[config.mk]
export PLATFORM = asap7
export DESIGN_NAME = dl11_regs_flat
export DESIGN_NICKNAME = d
export VERILOG_FILES = /design/src/rtl/dl11_regs_if.sv /design/src/rtl/dl11_regs.sv /design/src/flat_wrapper.sv
export SDC_FILE = /design/constraint.sdc
export NUM_CORES = 1
export LEC_CHECK = 0
export ABC_AREA = 1
export CAP_MARGIN = 10
export CORE_MARGIN = 2
export CORE_UTILIZATION = 30
export CORNER = BC
export DETAILED_ROUTE_END_ITERATION = 16
export DONT_BUFFER_PORTS = 1
export SYNTH_ARGS = -nofsm -noshare
export SYNTH_HDL_FRONTEND = slang
export SYNTH_SLANG_ARGS = --single-unit
[constraint.sdc]
# times in ps, capacitances in fF
create_clock -name clk -period 160 [get_ports clk]
set_clock_uncertainty 20 [all_clocks]
set_input_delay 32 -clock clk [delete_from_list [all_inputs] [get_ports clk]]
set_output_delay 32 -clock clk [all_outputs]
set_load 5 [all_outputs]
[src/rtl/dl11_regs_if.sv]
// I/O-page bus bundle between the CPU I/O-page decoder and the DL11 register block.
interface dl11_regs_if;
  logic [12:0] iopage_addr;
  logic [15:0] data_in;
  logic [15:0] data_out;
  logic        iopage_rd;
  logic        iopage_wr;
  logic        iopage_byte_op;
  logic        decode;

  modport master (
    output iopage_addr, data_in, iopage_rd, iopage_wr, iopage_byte_op,
    input  data_out, decode
  );

  modport slave (
    input  iopage_addr, data_in, iopage_rd, iopage_wr, iopage_byte_op,
    output data_out, decode
  );
endinterface

[src/rtl/dl11_regs.sv]
// DL11 console register set (RCSR/RBUF/XCSR/XBUF) with four-phase load/unload
// handshakes toward the uart block and level receive/transmit interrupts.
module dl11_regs #(
  parameter logic [12:0] BASE_ADDR = 13'o17560
) (
  input  logic              clk,
  input  logic              reset,
  dl11_regs_if.slave        bus,
  output logic              interrupt_rx,
  output logic              interrupt_tx,
  output logic              ld_tx_req,
  input  logic              ld_tx_ack,
  output logic [7:0]        tx_data,
  input  logic              tx_empty,
  output logic              uld_rx_req,
  input  logic              uld_rx_ack,
  input  logic [7:0]        rx_data,
  input  logic              rx_empty
);

  localparam logic [1:0] R_IDLE  = 2'd0;
  localparam logic [1:0] R_REQ   = 2'd1;
  localparam logic [1:0] R_ACK   = 2'd2;

  localparam logic [1:0] T_IDLE  = 2'd0;
  localparam logic [1:0] T_REQ   = 2'd1;
  localparam logic [1:0] T_ACK   = 2'd2;
  localparam logic [1:0] T_DRAIN = 2'd3;

  localparam logic [1:0] SEL_RCSR = 2'd0;
  localparam logic [1:0] SEL_RBUF = 2'd1;
  localparam logic [1:0] SEL_XCSR = 2'd2;
  localparam logic [1:0] SEL_XBUF = 2'd3;

  logic [1:0] ld_ack_sync, tx_empty_sync, uld_ack_sync, rx_empty_sync;
  logic       ld_ack_s, tx_empty_s, uld_ack_s, rx_empty_s;

  logic [1:0] rx_state, rx_state_next;
  logic [1:0] tx_state, tx_state_next;

  logic       rx_done, rx_ie, tx_ready, tx_ie;
  logic [7:0] rbuf;

  logic       hit;
  logic [1:0] sel;
  logic       wr_low;
  logic       rd_rbuf, wr_rcsr, wr_xcsr, wr_xbuf;
  logic       rx_capture, tx_finish, tx_accept;
  logic       unused_bits;

  // Two-flop synchronizers; every uart output is asynchronous to clk.
  always_ff @(posedge clk) begin
    if (reset) begin
      ld_ack_sync   <= 2'b00;
      uld_ack_sync  <= 2'b00;
      tx_empty_sync <= 2'b11;
      rx_empty_sync <= 2'b11;
    end else begin
      ld_ack_sync   <= {ld_ack_sync[0], ld_tx_ack};
      uld_ack_sync  <= {uld_ack_sync[0], uld_rx_ack};
      tx_empty_sync <= {tx_empty_sync[0], tx_empty};
      rx_empty_sync <= {rx_empty_sync[0], rx_empty};
    end
  end

  assign ld_ack_s   = ld_ack_sync[1];
  assign uld_ack_s  = uld_ack_sync[1];
  assign tx_empty_s = tx_empty_sync[1];
  assign rx_empty_s = rx_empty_sync[1];

  // Address decode; high-byte writes are discarded, low-byte writes act as word writes.
  assign hit     = (bus.iopage_addr[12:3] == BASE_ADDR[12:3]);
  assign sel     = bus.iopage_addr[2:1];
  assign wr_low  = bus.iopage_wr && hit && !(bus.iopage_byte_op && bus.iopage_addr[0]);
  assign rd_rbuf = bus.iopage_rd && hit && (sel == SEL_RBUF);
  assign wr_rcsr = wr_low && (sel == SEL_RCSR);
  assign wr_xcsr = wr_low && (sel == SEL_XCSR);
  assign wr_xbuf = wr_low && (sel == SEL_XBUF);

  assign unused_bits = ^{bus.data_in[15:7], bus.data_in[5:0]};

  always_comb begin
    bus.data_out = 16'd0;
    bus.decode   = hit;
    if (hit) begin
      case (sel)
        SEL_RCSR: bus.data_out = {8'd0, rx_done, rx_ie, 6'd0};
        SEL_RBUF: bus.data_out = {8'd0, rbuf};
        SEL_XCSR: bus.data_out = {8'd0, tx_ready, tx_ie, 6'd0};
        default:  bus.data_out = 16'd0;
      endcase
    end
  end

  always_ff @(posedge clk) begin
    if (reset) begin
      rx_state <= R_IDLE;
      tx_state <= T_IDLE;
    end else begin
      rx_state <= rx_state_next;
      tx_state <= tx_state_next;
    end
  end

  // Receive unload: only starts with no character held and the previous ack fully released.
  always_comb begin
    rx_state_next = rx_state;
    case (rx_state)
      R_IDLE:  if (!rx_done && !rx_empty_s && !uld_ack_s) rx_state_next = R_REQ;
      R_REQ:   if (uld_ack_s)  rx_state_next = R_ACK;
      R_ACK:   if (!uld_ack_s) rx_state_next = R_IDLE;
      default: rx_state_next = R_IDLE;
    endcase
  end

  // Transmit load: an accepted XBUF write leaves T_IDLE with READY low until the old ack clears.
  always_comb begin
    tx_state_next = tx_state;
    case (tx_state)
      T_IDLE:  if (!tx_ready && !ld_ack_s) tx_state_next = T_REQ;
      T_REQ:   if (ld_ack_s)   tx_state_next = T_ACK;
      T_ACK:   if (!ld_ack_s)  tx_state_next = T_DRAIN;
      T_DRAIN: if (tx_empty_s) tx_state_next = T_IDLE;
      default: tx_state_next = T_IDLE;
    endcase
  end

  assign rx_capture = (rx_state == R_ACK) && !uld_ack_s;
  assign tx_finish  = (tx_state == T_DRAIN) && tx_empty_s;
  assign tx_accept  = wr_xbuf && tx_ready;

  always_ff @(posedge clk) begin
    if (reset) begin
      rx_done      <= 1'b0;
      rx_ie        <= 1'b0;
      rbuf         <= 8'd0;
      tx_ready     <= 1'b1;
      tx_ie        <= 1'b0;
      tx_data      <= 8'd0;
      ld_tx_req    <= 1'b0;
      uld_rx_req   <= 1'b0;
      interrupt_rx <= 1'b0;
      interrupt_tx <= 1'b0;
    end else begin
      // A fresh character wins over a concurrent RBUF read.
      if (rx_capture) begin
        rx_done <= 1'b1;
        rbuf    <= rx_data;
      end else if (rd_rbuf) begin
        rx_done <= 1'b0;
      end
      if (wr_rcsr) rx_ie <= bus.data_in[6];
      if (wr_xcsr) tx_ie <= bus.data_in[6];
      if (tx_finish) begin
        tx_ready <= 1'b1;
      end else if (tx_accept) begin
        tx_ready <= 1'b0;
        tx_data  <= bus.data_in[7:0];
      end
      ld_tx_req    <= (tx_state_next == T_REQ);
      uld_rx_req   <= (rx_state_next == R_REQ);
      interrupt_rx <= rx_done && rx_ie;
      interrupt_tx <= tx_ready && tx_ie;
    end
  end

endmodule
[src/flat_wrapper.sv]
// flat-port wrapper written by rule: the top's interface ports become plain ports
module dl11_regs_flat 
#(
  parameter logic [12:0] BASE_ADDR = 13'o17560
)
  (clk, reset, interrupt_rx, interrupt_tx, ld_tx_req, ld_tx_ack, tx_data, tx_empty, uld_rx_req, uld_rx_ack, rx_data, rx_empty, bus_iopage_addr, bus_data_in, bus_iopage_rd, bus_iopage_wr, bus_iopage_byte_op, bus_data_out, bus_decode);
  dl11_regs_if bus_i ();
  input  logic clk;
  input  logic reset;
  output logic interrupt_rx;
  output logic interrupt_tx;
  output logic ld_tx_req;
  input  logic ld_tx_ack;
  output logic [7:0] tx_data;
  input  logic tx_empty;
  output logic uld_rx_req;
  input  logic uld_rx_ack;
  input  logic [7:0] rx_data;
  input  logic rx_empty;
  input wire logic [$bits(bus_i.iopage_addr)-1:0] bus_iopage_addr;
  input wire logic [$bits(bus_i.data_in)-1:0] bus_data_in;
  input wire logic [$bits(bus_i.iopage_rd)-1:0] bus_iopage_rd;
  input wire logic [$bits(bus_i.iopage_wr)-1:0] bus_iopage_wr;
  input wire logic [$bits(bus_i.iopage_byte_op)-1:0] bus_iopage_byte_op;
  output wire logic [$bits(bus_i.data_out)-1:0] bus_data_out;
  output wire logic [$bits(bus_i.decode)-1:0] bus_decode;
  assign bus_i.iopage_addr = bus_iopage_addr;
  assign bus_i.data_in = bus_data_in;
  assign bus_i.iopage_rd = bus_iopage_rd;
  assign bus_i.iopage_wr = bus_iopage_wr;
  assign bus_i.iopage_byte_op = bus_iopage_byte_op;
  assign bus_data_out = bus_i.data_out;
  assign bus_decode = bus_i.decode;
  dl11_regs #(.BASE_ADDR(BASE_ADDR)) u_core (.clk(clk), .reset(reset), .bus(bus_i), .interrupt_rx(interrupt_rx), .interrupt_tx(interrupt_tx), .ld_tx_req(ld_tx_req), .ld_tx_ack(ld_tx_ack), .tx_data(tx_data), .tx_empty(tx_empty), .uld_rx_req(uld_rx_req), .uld_rx_ack(uld_rx_ack), .rx_data(rx_data), .rx_empty(rx_empty));
endmodule
* Word-level counts from Yosys, hierarchy flattened
Cells that the tools add are included.
** Storage, ports and cells
- Output and inout port bits :: 29
- Logic and storage cells :: 69
- ROM bits :: 0
- Flip-flop bits (word level) :: 36
- Memory bits (writable) :: 0
- Memories :: 0
- Bits in latches :: 0
** Operators by class
- Multiply operators :: 0
- $lt $le $gt $ge :: 0
- Multiplexer cells :: 13
- Shift operators :: 0
- Equality and inequality tests :: 11
- Add/subtract/negate cells :: 0
- Reductions and logical operators :: 28
- Bitwise logic cells :: 1
- Divide/modulo/power cells :: 0
** Operators by type and width (number)
- case mux 8 bit (3 select lines) :: 1
- logical AND 1 bit :: 16
- 2-to-1 mux 16 bit :: 1
- 2-to-1 mux 2 bit :: 7
- == test 10 bit, second input constant :: 1
- == test 2 x 1 -> 1 bit, second input constant :: 5
- == test 2 bit, second input constant :: 5
- case mux 2 bit (4 select lines) :: 1
- logical NOT 1 bit :: 6
- logical NOT 2 bit :: 3
- case mux 2 bit (3 select lines) :: 1
- 2-to-1 mux 1 bit :: 2
- AND reduction 2 bit :: 1
- nonzero test 2 bit :: 1
- OR reduction 2 bit :: 1
- NOT 1 bit :: 1

* Logic depth before layout (Yosys ltp)
Gate-level depths: netlist of run 1.
- Depth after elaboration :: 6
- Depth in mapped cells :: 7
- Depth with buffers taken out :: 7

* Least setup slack after synthesis of run 1
Ideal clock, no wire load.
- Path type :: input to output
- Start point :: in bus_iopage_addr[3]
- End point :: out bus_data_out[6]
- Stages on the path :: 6
- Path buffers :: 1
- Required time :: 108.0 ps
- Arrival time :: 134.7 ps
- Path slack :: -26.7 ps
- Path through :: NOR2x2 -> AND3x1 -> AND4x1 -> BUFx6f -> OAI21x1 -> NOR2x1
** On the way
- Cells in the longest elaborated chain, start to end :: 2
** Ends and longest elaborated chain
- start, declared :: line flat_wrapper.sv:20 : input wire logic [$bits(bus_i.iopage_addr)-1:0] bus_iopage_addr;
- == test 10 bit :: line dl11_regs.sv:72 : assign hit = (bus.iopage_addr[12:3] == BASE_ADDR[12:3]);
- net bus_decode :: line flat_wrapper.sv:26 : output wire logic [$bits(bus_i.decode)-1:0] bus_decode;
- 2-to-1 mux 16 bit :: line dl11_regs.sv:85 : if (hit) begin
- end, declared :: line flat_wrapper.sv:25 : output wire logic [$bits(bus_i.data_out)-1:0] bus_data_out;
The timed path passes the listed nets, and every way through them passes these cells.

* Worst setup path after layout of run 1
- Start point :: reg u_core.tx_ready
- End point :: out bus_data_out[7]
** On the way
- Cells in the longest elaborated chain, start to end :: 2
** Ends and longest elaborated chain
- start, declared :: line dl11_regs.sv:41 : logic rx_done, rx_ie, tx_ready, tx_ie;
- start signal, assigned :: line dl11_regs.sv:137 : tx_ready <= 1'b1;
- start signal, assigned :: line dl11_regs.sv:155 : tx_ready <= 1'b1;
- start signal, assigned :: line dl11_regs.sv:157 : tx_ready <= 1'b0;
- case mux 8 bit (3 select lines) :: line dl11_regs.sv:86 : case (sel)
- 2-to-1 mux 16 bit :: line dl11_regs.sv:85
Every way passes these cells.

==> flow_metrics.py, run 1 <==
metrics = {
    "detailed_routing": {
        "routed_wl_um": 593,
        "drt_iter0_drc": 16,
        "vias": 1922,
        "avgViaCountPerCell": 5.507,
        "drc": 0,
        "wire_per_inst_um": 1.699,
        "dr.pass1.iters": 2,
        "antenna_left": 0,
    },
    "placed_design": {
        "pre_cts_ws_ps": -19.08,
        "dp.cells": 278,
        "dp_hpwl_um": 454.9,
        "dpl_cell_area_sq_um": 28.94,
        "gp_congestion": 0.5279,
        "io_buffers": 0,
    },
    "worst_setup_path": {
        "cp.required_ps": 108,
        "crit_chain": "INVx2, BUFx6f, AOI22x1, OA21x2, NOR2x2",
        "reg2reg_to": "u_core.tx_data[2]$_SDFFE_PP0P_",
        "slowest_stage": "DFFHQNx1",
        "path_class": "register to output pin",
        "worst-r2r-cell-count": 7,
        "timing.reg2reg.setup_slack_ps": -17,
        "r2r-start": "u_core.tx_ready$_SDFFE_PP1P_",
        "start_kind": "register",
        "endpoint_kind": "output pin",
        "arrival_ps": 147,
        "crit_fanout": 2,
        "max_stage_delay_ps": 45,
    },
    "min_path": {
        "hp-class": "input pin to register",
        "min_delay_path_depth": 2,
        "hold_end": "u_core.uld_ack_sync[1]$_SDFF_PP0_",
        "min_from": "reset",
    },
    "cells_and_area": {
        "fin_util_pct": 43.10,
        "layout.cells.non_filler": 349,
        "fin_nets": 329,
        "finish.instance_area_sq_um": 35.46,
        "synthToLayoutAreaGrowth_pct": 35.94,
        "multi_input_area_sq_um": 13.52,
        "nFillCells": 402,
        "most-common-layout-cells": "59 x BUFx2, 35 x DFFHQNx1, 32 x INVx1",
        "num_antenna_cells": 0,
        "final_common_cell": "BUFx2",
        "seq_area_sq_um": 10.21,
        "layout-drive-gt1-share_pct": 48.41,
    },
    "clock_network": {
        "cts_buffer_depth": 2,
        "cts_tree": "built",
        "numCtsBuffers": 5,
        "clock-root-buffer": "BUFx2",
        "clk_pin_slew_ps": 23,
        "htreeDepth": 2,
        "clk_latency_ps": 37,
        "clkSinkCount": 35,
    },
    "die": {
        "die-area_sq_um": 177.5,
        "die_w_um": 13.32,
        "coreArea_sq_um": 82.27,
        "rows": 33,
        "start_util_pct": 31.70,
        "pin_count": 75,
        "die_h_um": 13.32,
    },
    "synth": {
        "synth_cell_types": 30,
        "netlist_instances": 201,
        "avgSynthCellArea_sq_um": 0.1298,
        "yosysSeqAreaShare_pct": 39.13,
        "synth_area_sq_um": 26.08,
        "synth_warnings": 1,
        "ys_ff_latch": 35,
    },
    "sta": {
        "slew_violations": 0,
        "setup_tns_ps": -274.7,
        "fin_crit_sh_pct": 124.2,
        "setup-violations-final": 17,
        "relSlewSlack_pct": 77.42,
        "rsz0062_at_grt": "yes",
        "hold_viol_final": 0,
        "fmax_ghz": 5.032,
        "finalCriticalPeriod_ps": 198.7,
        "fin_ws_ps": -38.73,
        "finalHoldWorstSlack_ps": 0.6446,
        "worst_pin_slew_ps": 72.24,
    },
    "power": {
        "pwr-share-comb_pct": 13.4,
        "power.density_nw_per_um2": 17610,
        "p_sw_mw": 0.1543,
        "power_mw": 0.6244,
        "p_leak_nw": 23.35,
        "seq_power_share_pct": 53.4,
        "p_int_mw": 0.4701,
        "ir_worst_vdd_mv": 4.572,
        "switching_share_pct": 24.71,
        "clkPwrFrac_pct": 33.2,
    },
    "job": {
        "cap_violations": 0,
    },
    "global_route": {
        "grt_pass1_vias": 1907,
        "grtUsageTotal_pct": 4.053,
        "overflow": 0,
        "grt_pass1_wl_um": 934,
        "grt_max_degree": 17,
    },
    "run_status": {
        "violations": "setup timing",
        "outcome": "finished with violations",
    },
}
-- registers in the layout, summed over array words and instances, names as in the netlist, 2 cells and up --
signal                flops
u_core.tx_empty_sync      2
u_core.rx_empty_sync      2
u_core.tx_state           2
u_core.rbuf               8
u_core.tx_data            8
u_core.uld_ack_sync       2
u_core.ld_ack_sync        2
-- power groups by stage --
stage / clock, mW / sequential (mW) / combinational [mW]
6_report: 0.207 / 0.333 / 0.0839
5_1_grt: 0.218 / 0.334 / 0.0878
2_1_floorplan: 0 / 0.347 / 0.0469
3_5_place_dp: 0 / 0.347 / 0.0456
4_1_cts: 0.209 / 0.333 / 0.0804
3_3_place_gp: 0 / 0.347 / 0.0454
-- cell families after synthesis --
group	after synthesis	share of synthesized area (%)
other	1	0.1677
XOR/XNOR	1	0.6149
buffers and inverters	55	11.96
adder cells (fa/ha/maj)	1	0.5031
AO/OA/AOI/OAI	40	17.33
flip-flops	35	39.13
AND/OR/NAND/NOR	68	30.30
-- what timing repair did --
action	CTS	global route
hold endpoints to repair	28	3
hold buffers	51	3
pin swaps	11	11
setup buffers	7	3
setup endpoints to repair	12	20
gates resized for setup	20	2
-- critical path: cells and delay by family (launching register included) --
family                 cells  cell delay, ps
flip-flops                 1              44
AO/OA/AOI/OAI              2              29
buffers and inverters      2              22
AND/OR/NAND/NOR            1              13
-- layer usage --
metal  up-vias  routed length [um]  GRT usage [%]
M7           -                   0              0
M6           0                   0              0
M5           2                  41          1.996
M4          38                  66          2.216
M3         109                 260          7.560
M2         979                 225          8.162
M1         794                   -              -
-- worst max path at each step --
stage | startpoint | endpoint | cells past startpoint
floorplan | bus_iopage_addr[3] | bus_data_out[6] | 6
global placement | bus_iopage_addr[3] | bus_data_out[1] | 5
detailed placement | bus_iopage_addr[3] | bus_data_out[4] | 5
CTS | u_core.tx_ready$_SDFFE_PP1P_ | bus_data_out[7] | 5
global route | u_core.tx_ready$_SDFFE_PP1P_ | bus_data_out[7] | 5
finish | u_core.tx_ready$_SDFFE_PP1P_ | bus_data_out[7] | 5
-- Yosys cell counts (all sizes together) --
master   n  share of area, %
BUF     15               5.1
AOI21   11               4.9
AO21     5               1.7
NAND3   11               7.8
AND2     5               1.7
INV     40               6.9
OAI21   12               5.4
AOI22    2               1.1
TIELO    1              0.17
OR3      1              0.34
NOR3     1               1.1
OR2      3               1.0
XOR2     1              0.61
OR4      8               3.1
NAND2    9               3.7
MAJ      1              0.50
NOR2    14               5.6
DFFHQN  35                39
OA21     4               1.6
AND3    14               5.2
OA211    6               2.7
AND4     2              0.78
-- cell type report --
type	count	share of cell area [%]
Tie cell	8	0.9868
Sequential cell	35	28.78
Timing Repair Buffer	83	19.24
Clock buffer	7	2.015
Tap cell	66	5.428
Multi-Input combinational cell	110	38.12
Inverter	40	5.428
Note: power is estimated with default switching activity, not from simulation.
==> run 2: changes to the inputs <==
--- a/config.mk
+++ b/config.mk
@@ -7,11 +7,15 @@
 export LEC_CHECK = 0
 export ABC_AREA = 1
 export CAP_MARGIN = 10
+export CELL_PAD_IN_SITES_DETAIL_PLACEMENT = 0
+export CELL_PAD_IN_SITES_GLOBAL_PLACEMENT = 1
 export CORE_MARGIN = 2
 export CORE_UTILIZATION = 30
 export CORNER = BC
+export CTS_BUF_LIST = BUFx4_ASAP7_75t_R BUFx8_ASAP7_75t_R
 export DETAILED_ROUTE_END_ITERATION = 16
 export DONT_BUFFER_PORTS = 1
+export PLACE_DENSITY_LB_ADDON = 0.1
 export SYNTH_ARGS = -nofsm -noshare
 export SYNTH_HDL_FRONTEND = slang
 export SYNTH_SLANG_ARGS = --single-unit
==> run 2 against run 1 <==
  * The run still ends with setup timing unresolved
  * Cell area grew 1.2%
  * Via count shrank 0.16%
  * Sequential cell count is the same
  * Clock power grew 4%
  * Die area is the same
  * Routed wire length grew 5.6%
  * Non-clock buffer count grew 3
  * Count of clock-buffer cells in the layout is the same
  * Register-to-register slack gained 6 ps
  * Critical path depth is the same
  * Sequential power is essentially flat
  * Largest cell class unchanged
==> flow_metrics.py, run 2 (same netlist as run 1, synthesis figures left out) <==
metrics = {
    "run_status": {
        "outcome": "finished with violations",
        "violations": "setup timing",
    },
    "placed_design": {
        "io_buffers": 0,
        "pre_cts_ws_ps": -26.93,
        "dp_hpwl_um": 487.4,
        "dp.cells": 277,
        "gp_congestion": 0.5611,
    },
    "sta": {
        "setup-violations-final": 18,
        "hold_viol_final": 0,
        "finalHoldWorstSlack_ps": 2.166,
        "fin_ws_ps": -39.37,
        "rsz0062_at_grt": "yes",
        "setup_tns_ps": -266.1,
        "finalCriticalPeriod_ps": 199.4,
        "fmax_ghz": 5.016,
        "worst_pin_slew_ps": 48.12,
        "fin_crit_sh_pct": 124.6,
        "slew_violations": 0,
        "relSlewSlack_pct": 84.96,
    },
    "detailed_routing": {
        "avgViaCountPerCell": 5.436,
        "m2Wirelength_um": 222,
        "vias": 1919,
        "dr.pass1.iters": 2,
        "antenna_left": 0,
        "drt_iter0_drc": 59,
        "dr_wl_m4_um": 69,
        "top_layer": "M5",
        "dr_wl_m3_um": 294,
        "drc": 0,
        "routed_wl_um": 626,
        "wire_per_inst_um": 1.773,
    },
    "power": {
        "p_leak_nw": 23.61,
        "power_mw": 0.6359,
        "ir_worst_vdd_mv": 4.149,
        "power.density_nw_per_um2": 17730,
    },
    "clock_network": {
        "htreeDepth": 2,
        "clock-root-buffer": "BUFx4",
        "clk_latency_ps": 41,
        "cts_tree": "built",
        "cts_buffer_depth": 2,
        "clkSinkCount": 35,
        "clk_pin_slew_ps": 15,
        "numCtsBuffers": 5,
    },
    "worst_setup_path": {
        "arrival_ps": 147,
        "cp.required_ps": 108,
        "path_class": "register to output pin",
        "start_kind": "register",
        "crit_fanout": 2,
        "endpoint_kind": "output pin",
    },
    "cells_and_area": {
        "num_antenna_cells": 0,
        "most-common-layout-cells": "57 x BUFx2, 35 x DFFHQNx1, 32 x INVx1",
        "fin_nets": 332,
        "layout-drive-gt1-share_pct": 49.83,
        "synthToLayoutAreaGrowth_pct": 37.50,
        "final_common_cell": "BUFx2",
        "layout.cells.non_filler": 353,
        "largest_registers": "u_core.rbuf x8, u_core.tx_data x8",
    },
    "job": {
        "cap_violations": 0,
    },
    "global_route": {
        "grtUsageTotal_pct": 4.392,
        "grt_pass1_vias": 2078,
        "grt_pass1_wl_um": 1010,
        "overflow": 0,
        "grt_max_degree": 13,
    },
    "die": {
        "coreArea_sq_um": 82.27,
        "pin_count": 75,
        "die-area_sq_um": 177.5,
        "die_w_um": 13.32,
        "start_util_pct": 31.70,
        "rows": 33,
        "die_h_um": 13.32,
    },
    "min_path": {
        "hp-class": "input pin to register",
    },
}
-- run 2: area by class of cell --
| class | instances | area (sq um) |
|---|---|---|
| tap | 66 | 1.925 |
| clock buffer | 7 | 0.7144 |
| multi-input combinational | 110 | 13.65 |
| inverter | 40 | 1.925 |
| sequential | 35 | 10.21 |
| tie | 8 | 0.3499 |
| fill | 446 | 46.41 |
| clock inverter | 1 | 0.05832 |
| timing repair buffer | 86 | 7.042 |
-- run 2: worst paths after layout --
path	depth (start not counted)	startpoint	slack [ps]	end
max reg2reg	7	u_core.tx_ready$_SDFFE_PP1P_	-11	u_core.tx_data[5]$_SDFFE_PP0P_
max	5	u_core.tx_ready$_SDFFE_PP1P_	-39	bus_data_out[7]
min reg2reg	1	u_core.rx_empty_sync[0]$_SDFF_PP1_	11	u_core.rx_empty_sync[1]$_SDFF_PP1_
min	3	reset	2	u_core.uld_ack_sync[1]$_SDFF_PP0_
-- run 2: per-layer routing --
| layer | vias up | GRT usage, % |
|---|---|---|
| M5 | 0 | 1.928 |
| M4 | 50 | 2.726 |
| M2 | 953 | 8.074 |
| M6 | 0 | 0 |
| M3 | 114 | 8.792 |
| M7 | - | 0 |
| M1 | 802 | - |
-- run 2: through the flow --
step,utilization (%),cell area (sq um)
2_1_floorplan,-,26.56
6_report,43.59,35.87
3_3_place_gp,35.14,28.91
4_1_cts,43.26,35.59
3_5_place_dp,35.14,28.91
5_1_grt,43.59,35.87
-- run 2: worst max-delay path, cell delays in order (launching register included) --
cell and delay [ps]:
DFFHQNx1 43, INVx2 9, BUFx6f 13, AOI22x1 9, OA21x2 20, NOR2x2 12
-- run 2: repair_timing --
action | in CTS | in global routing
endpoints found under the setup margin | 10 | 20
pin swaps | 13 | 5
hold endpoints to repair | 29 | 0
setup buffers | 8 | 3
gates resized for setup | 22 | 1
hold buffers | 57 | 0
-- run 2: report_power, final --
part / internal (mW) / leakage (nW) / switching [mW]
Combinational: 0.0410 / 17.4 / 0.0449
Clock: 0.106 / 0.565 / 0.108
Sequential: 0.333 / 5.60 / 0.00241
==> run 3: changes to the inputs <==
--- a/config.mk
+++ b/config.mk
@@ -10,7 +10,7 @@
 export CELL_PAD_IN_SITES_DETAIL_PLACEMENT = 0
 export CELL_PAD_IN_SITES_GLOBAL_PLACEMENT = 1
 export CORE_MARGIN = 2
-export CORE_UTILIZATION = 30
+export CORE_UTILIZATION = 44
 export CORNER = BC
 export CTS_BUF_LIST = BUFx4_ASAP7_75t_R BUFx8_ASAP7_75t_R
 export DETAILED_ROUTE_END_ITERATION = 16
==> run 3 against run 2 <==
  * The run still ends with setup timing unresolved
  * Setup slack got worse by 0.40 ps
  * Critical path depth did not move
  * Via count increased by 2.6%
  * Total power up 6.0%
  * Clock power is 18% higher
  * Combinational power down 1%
  * Sequential share of layout area is 0.32 points higher
  * Hold slack improved by 2.7 ps
  * Routed wire length fell by 2.6%
  * First-iteration DRC count fell by 46%
  * Largest power group unchanged
==> flow_metrics.py, run 3 (same netlist as run 1, synthesis figures left out) <==
metrics = {
    "run_status": {
        "outcome": "finished with violations",
        "violations": "setup timing",
    },
    "die": {
        "die-area_sq_um": 136.9,
        "die_h_um": 11.70,
        "start_util_pct": 46.99,
        "coreArea_sq_um": 55.51,
        "die_w_um": 11.70,
        "rows": 27,
        "pin_count": 75,
    },
    "worst_setup_path": {
        "crit_fanout": 3,
        "crit_chain": "INVx2, BUFx6f, AOI22x1, OA21x2, NOR2x2",
        "max_stage_delay_ps": 43,
        "cp.required_ps": 108,
        "endpoint_kind": "output pin",
        "slowest_stage": "DFFHQNx1",
        "path_class": "register to output pin",
        "path_delay_family": "flip-flops",
        "crit_buf_inv": 2,
        "arrival_ps": 148,
        "start_kind": "register",
    },
    "sta": {
        "fmax_ghz": 5.006,
        "relSlewSlack_pct": 77.72,
        "fin_crit_sh_pct": 124.9,
        "setup-violations-final": 18,
        "hold_viol_final": 0,
        "slew_violations": 0,
        "fin_ws_ps": -39.77,
        "rsz0062_at_grt": "yes",
        "worst_pin_slew_ps": 71.30,
        "setup_tns_ps": -284.3,
        "finalHoldWorstSlack_ps": 4.872,
        "finalCriticalPeriod_ps": 199.8,
    },
    "clock_network": {
        "clock-root-buffer": "BUFx4",
        "clkSinkCount": 35,
        "clk_latency_ps": 40,
        "numCtsBuffers": 5,
        "clk_pin_slew_ps": 15,
        "htreeDepth": 2,
        "cts_tree": "built",
        "cts_buffer_depth": 2,
    },
    "cells_and_area": {
        "final_common_cell": "BUFx2",
        "fin_util_pct": 63.91,
        "synthToLayoutAreaGrowth_pct": 36.00,
        "layout.cells.non_filler": 340,
        "finish.instance_area_sq_um": 35.47,
        "num_antenna_cells": 0,
        "fin_nets": 331,
        "most-common-layout-cells": "57 x BUFx2, 35 x DFFHQNx1, 32 x INVx1",
        "nFillCells": 307,
        "largest_registers": "u_core.rbuf x8, u_core.tx_data x8",
        "layout-drive-gt1-share_pct": 48.95,
    },
    "detailed_routing": {
        "top_layer": "M5",
        "drt_iter0_drc": 32,
        "vias": 1969,
        "drc": 0,
        "dr.pass1.iters": 2,
        "antenna_left": 0,
        "dr_wl_m4_um": 75,
        "avgViaCountPerCell": 5.791,
        "wire_per_inst_um": 1.794,
        "routed_wl_um": 610,
        "m2Wirelength_um": 217,
        "dr_wl_m3_um": 275,
    },
    "placed_design": {
        "dp.cells": 267,
        "dp_hpwl_um": 453.9,
        "gp_congestion": 0.5507,
        "dpl_cell_area_sq_um": 28.68,
        "io_buffers": 0,
    },
    "global_route": {
        "grt_max_degree": 17,
        "overflow": 0,
        "grt_pass1_vias": 2017,
        "grt_pass1_wl_um": 978,
        "grtUsageTotal_pct": 5.540,
    },
    "power": {
        "ir_worst_vdd_mv": 5.482,
        "power.density_nw_per_um2": 19000,
        "p_leak_nw": 23.62,
    },
    "job": {
        "cap_violations": 0,
    },
    "min_path": {
        "hp-class": "input pin to register",
    },
}
==> run 3: worst register-to-register path, stage by stage (launching register included) <==
cell and delay, ps:
DFFHQNx1 42, INVx2 10, BUFx3 14, AND3x4 21, INVx3 8, NOR3x2 24
NAND3x1 14, AOI21x1 11
==> run 3: timing repair <==
item | CTS | global route
hold buffers | 57 | 0
endpoints found under the hold margin | 31 | 0
endpoints found under the setup margin | 10 | 20
setup buffers | 7 | 2
pin swaps | 15 | 10
resized for setup | 22 | 0
==> run 3: where the power goes <==
group / switching (mW) / internal [mW]
registers: 0.00233 / 0.333
logic: 0.0448 / 0.0403
clock network: 0.108 / 0.145
total: 0.156 / 0.519
==> run 3: final timing paths <==
path	start	to	slack [ps]	cells past startpoint
worst min register to register	u_core.tx_empty_sync[0]$_SDFF_PP1_	u_core.tx_empty_sync[1]$_SDFF_PP1_	11	1
worst max register to register	u_core.tx_ready$_SDFFE_PP1P_	u_core.tx_data[7]$_SDFFE_PP0P_	-14	7
worst min-delay path	bus_iopage_rd	u_core.rx_done$_SDFFE_PP0P_	5	5
worst max-delay path	u_core.tx_ready$_SDFFE_PP1P_	bus_data_out[7]	-40	5
==> run 3: area by class of cell <==
class	instances	area [sq um]	share of cell area, %
Multi-Input combinational cell	110	13.52	38.10
Sequential cell	35	10.21	28.77
Timing Repair Buffer	85	6.955	19.61
Inverter	40	1.910	5.384
Tap cell	54	1.575	4.439
Clock buffer	8	0.9623	2.713
Tie cell	8	0.3499	0.9864
==> run 3: metal layers <==
metal | up-vias | GRT usage, %
M1 | 799 | -
M2 | 995 | 11.20
M3 | 135 | 10.59
M4 | 40 | 3.123
M5 | 0 | 2.218
M6 | 0 | 0
M7 | - | 0
==> run 3: stage by stage <==
stage,setup slack [ps],total power [mW]
detailed placement,-22.38,0.3935
finish,-39.77,0.6741
global route,-44.64,0.6898
global placement,-20.62,0.3930
CTS,-40.27,0.6744
floorplan,-26.08,0.3936
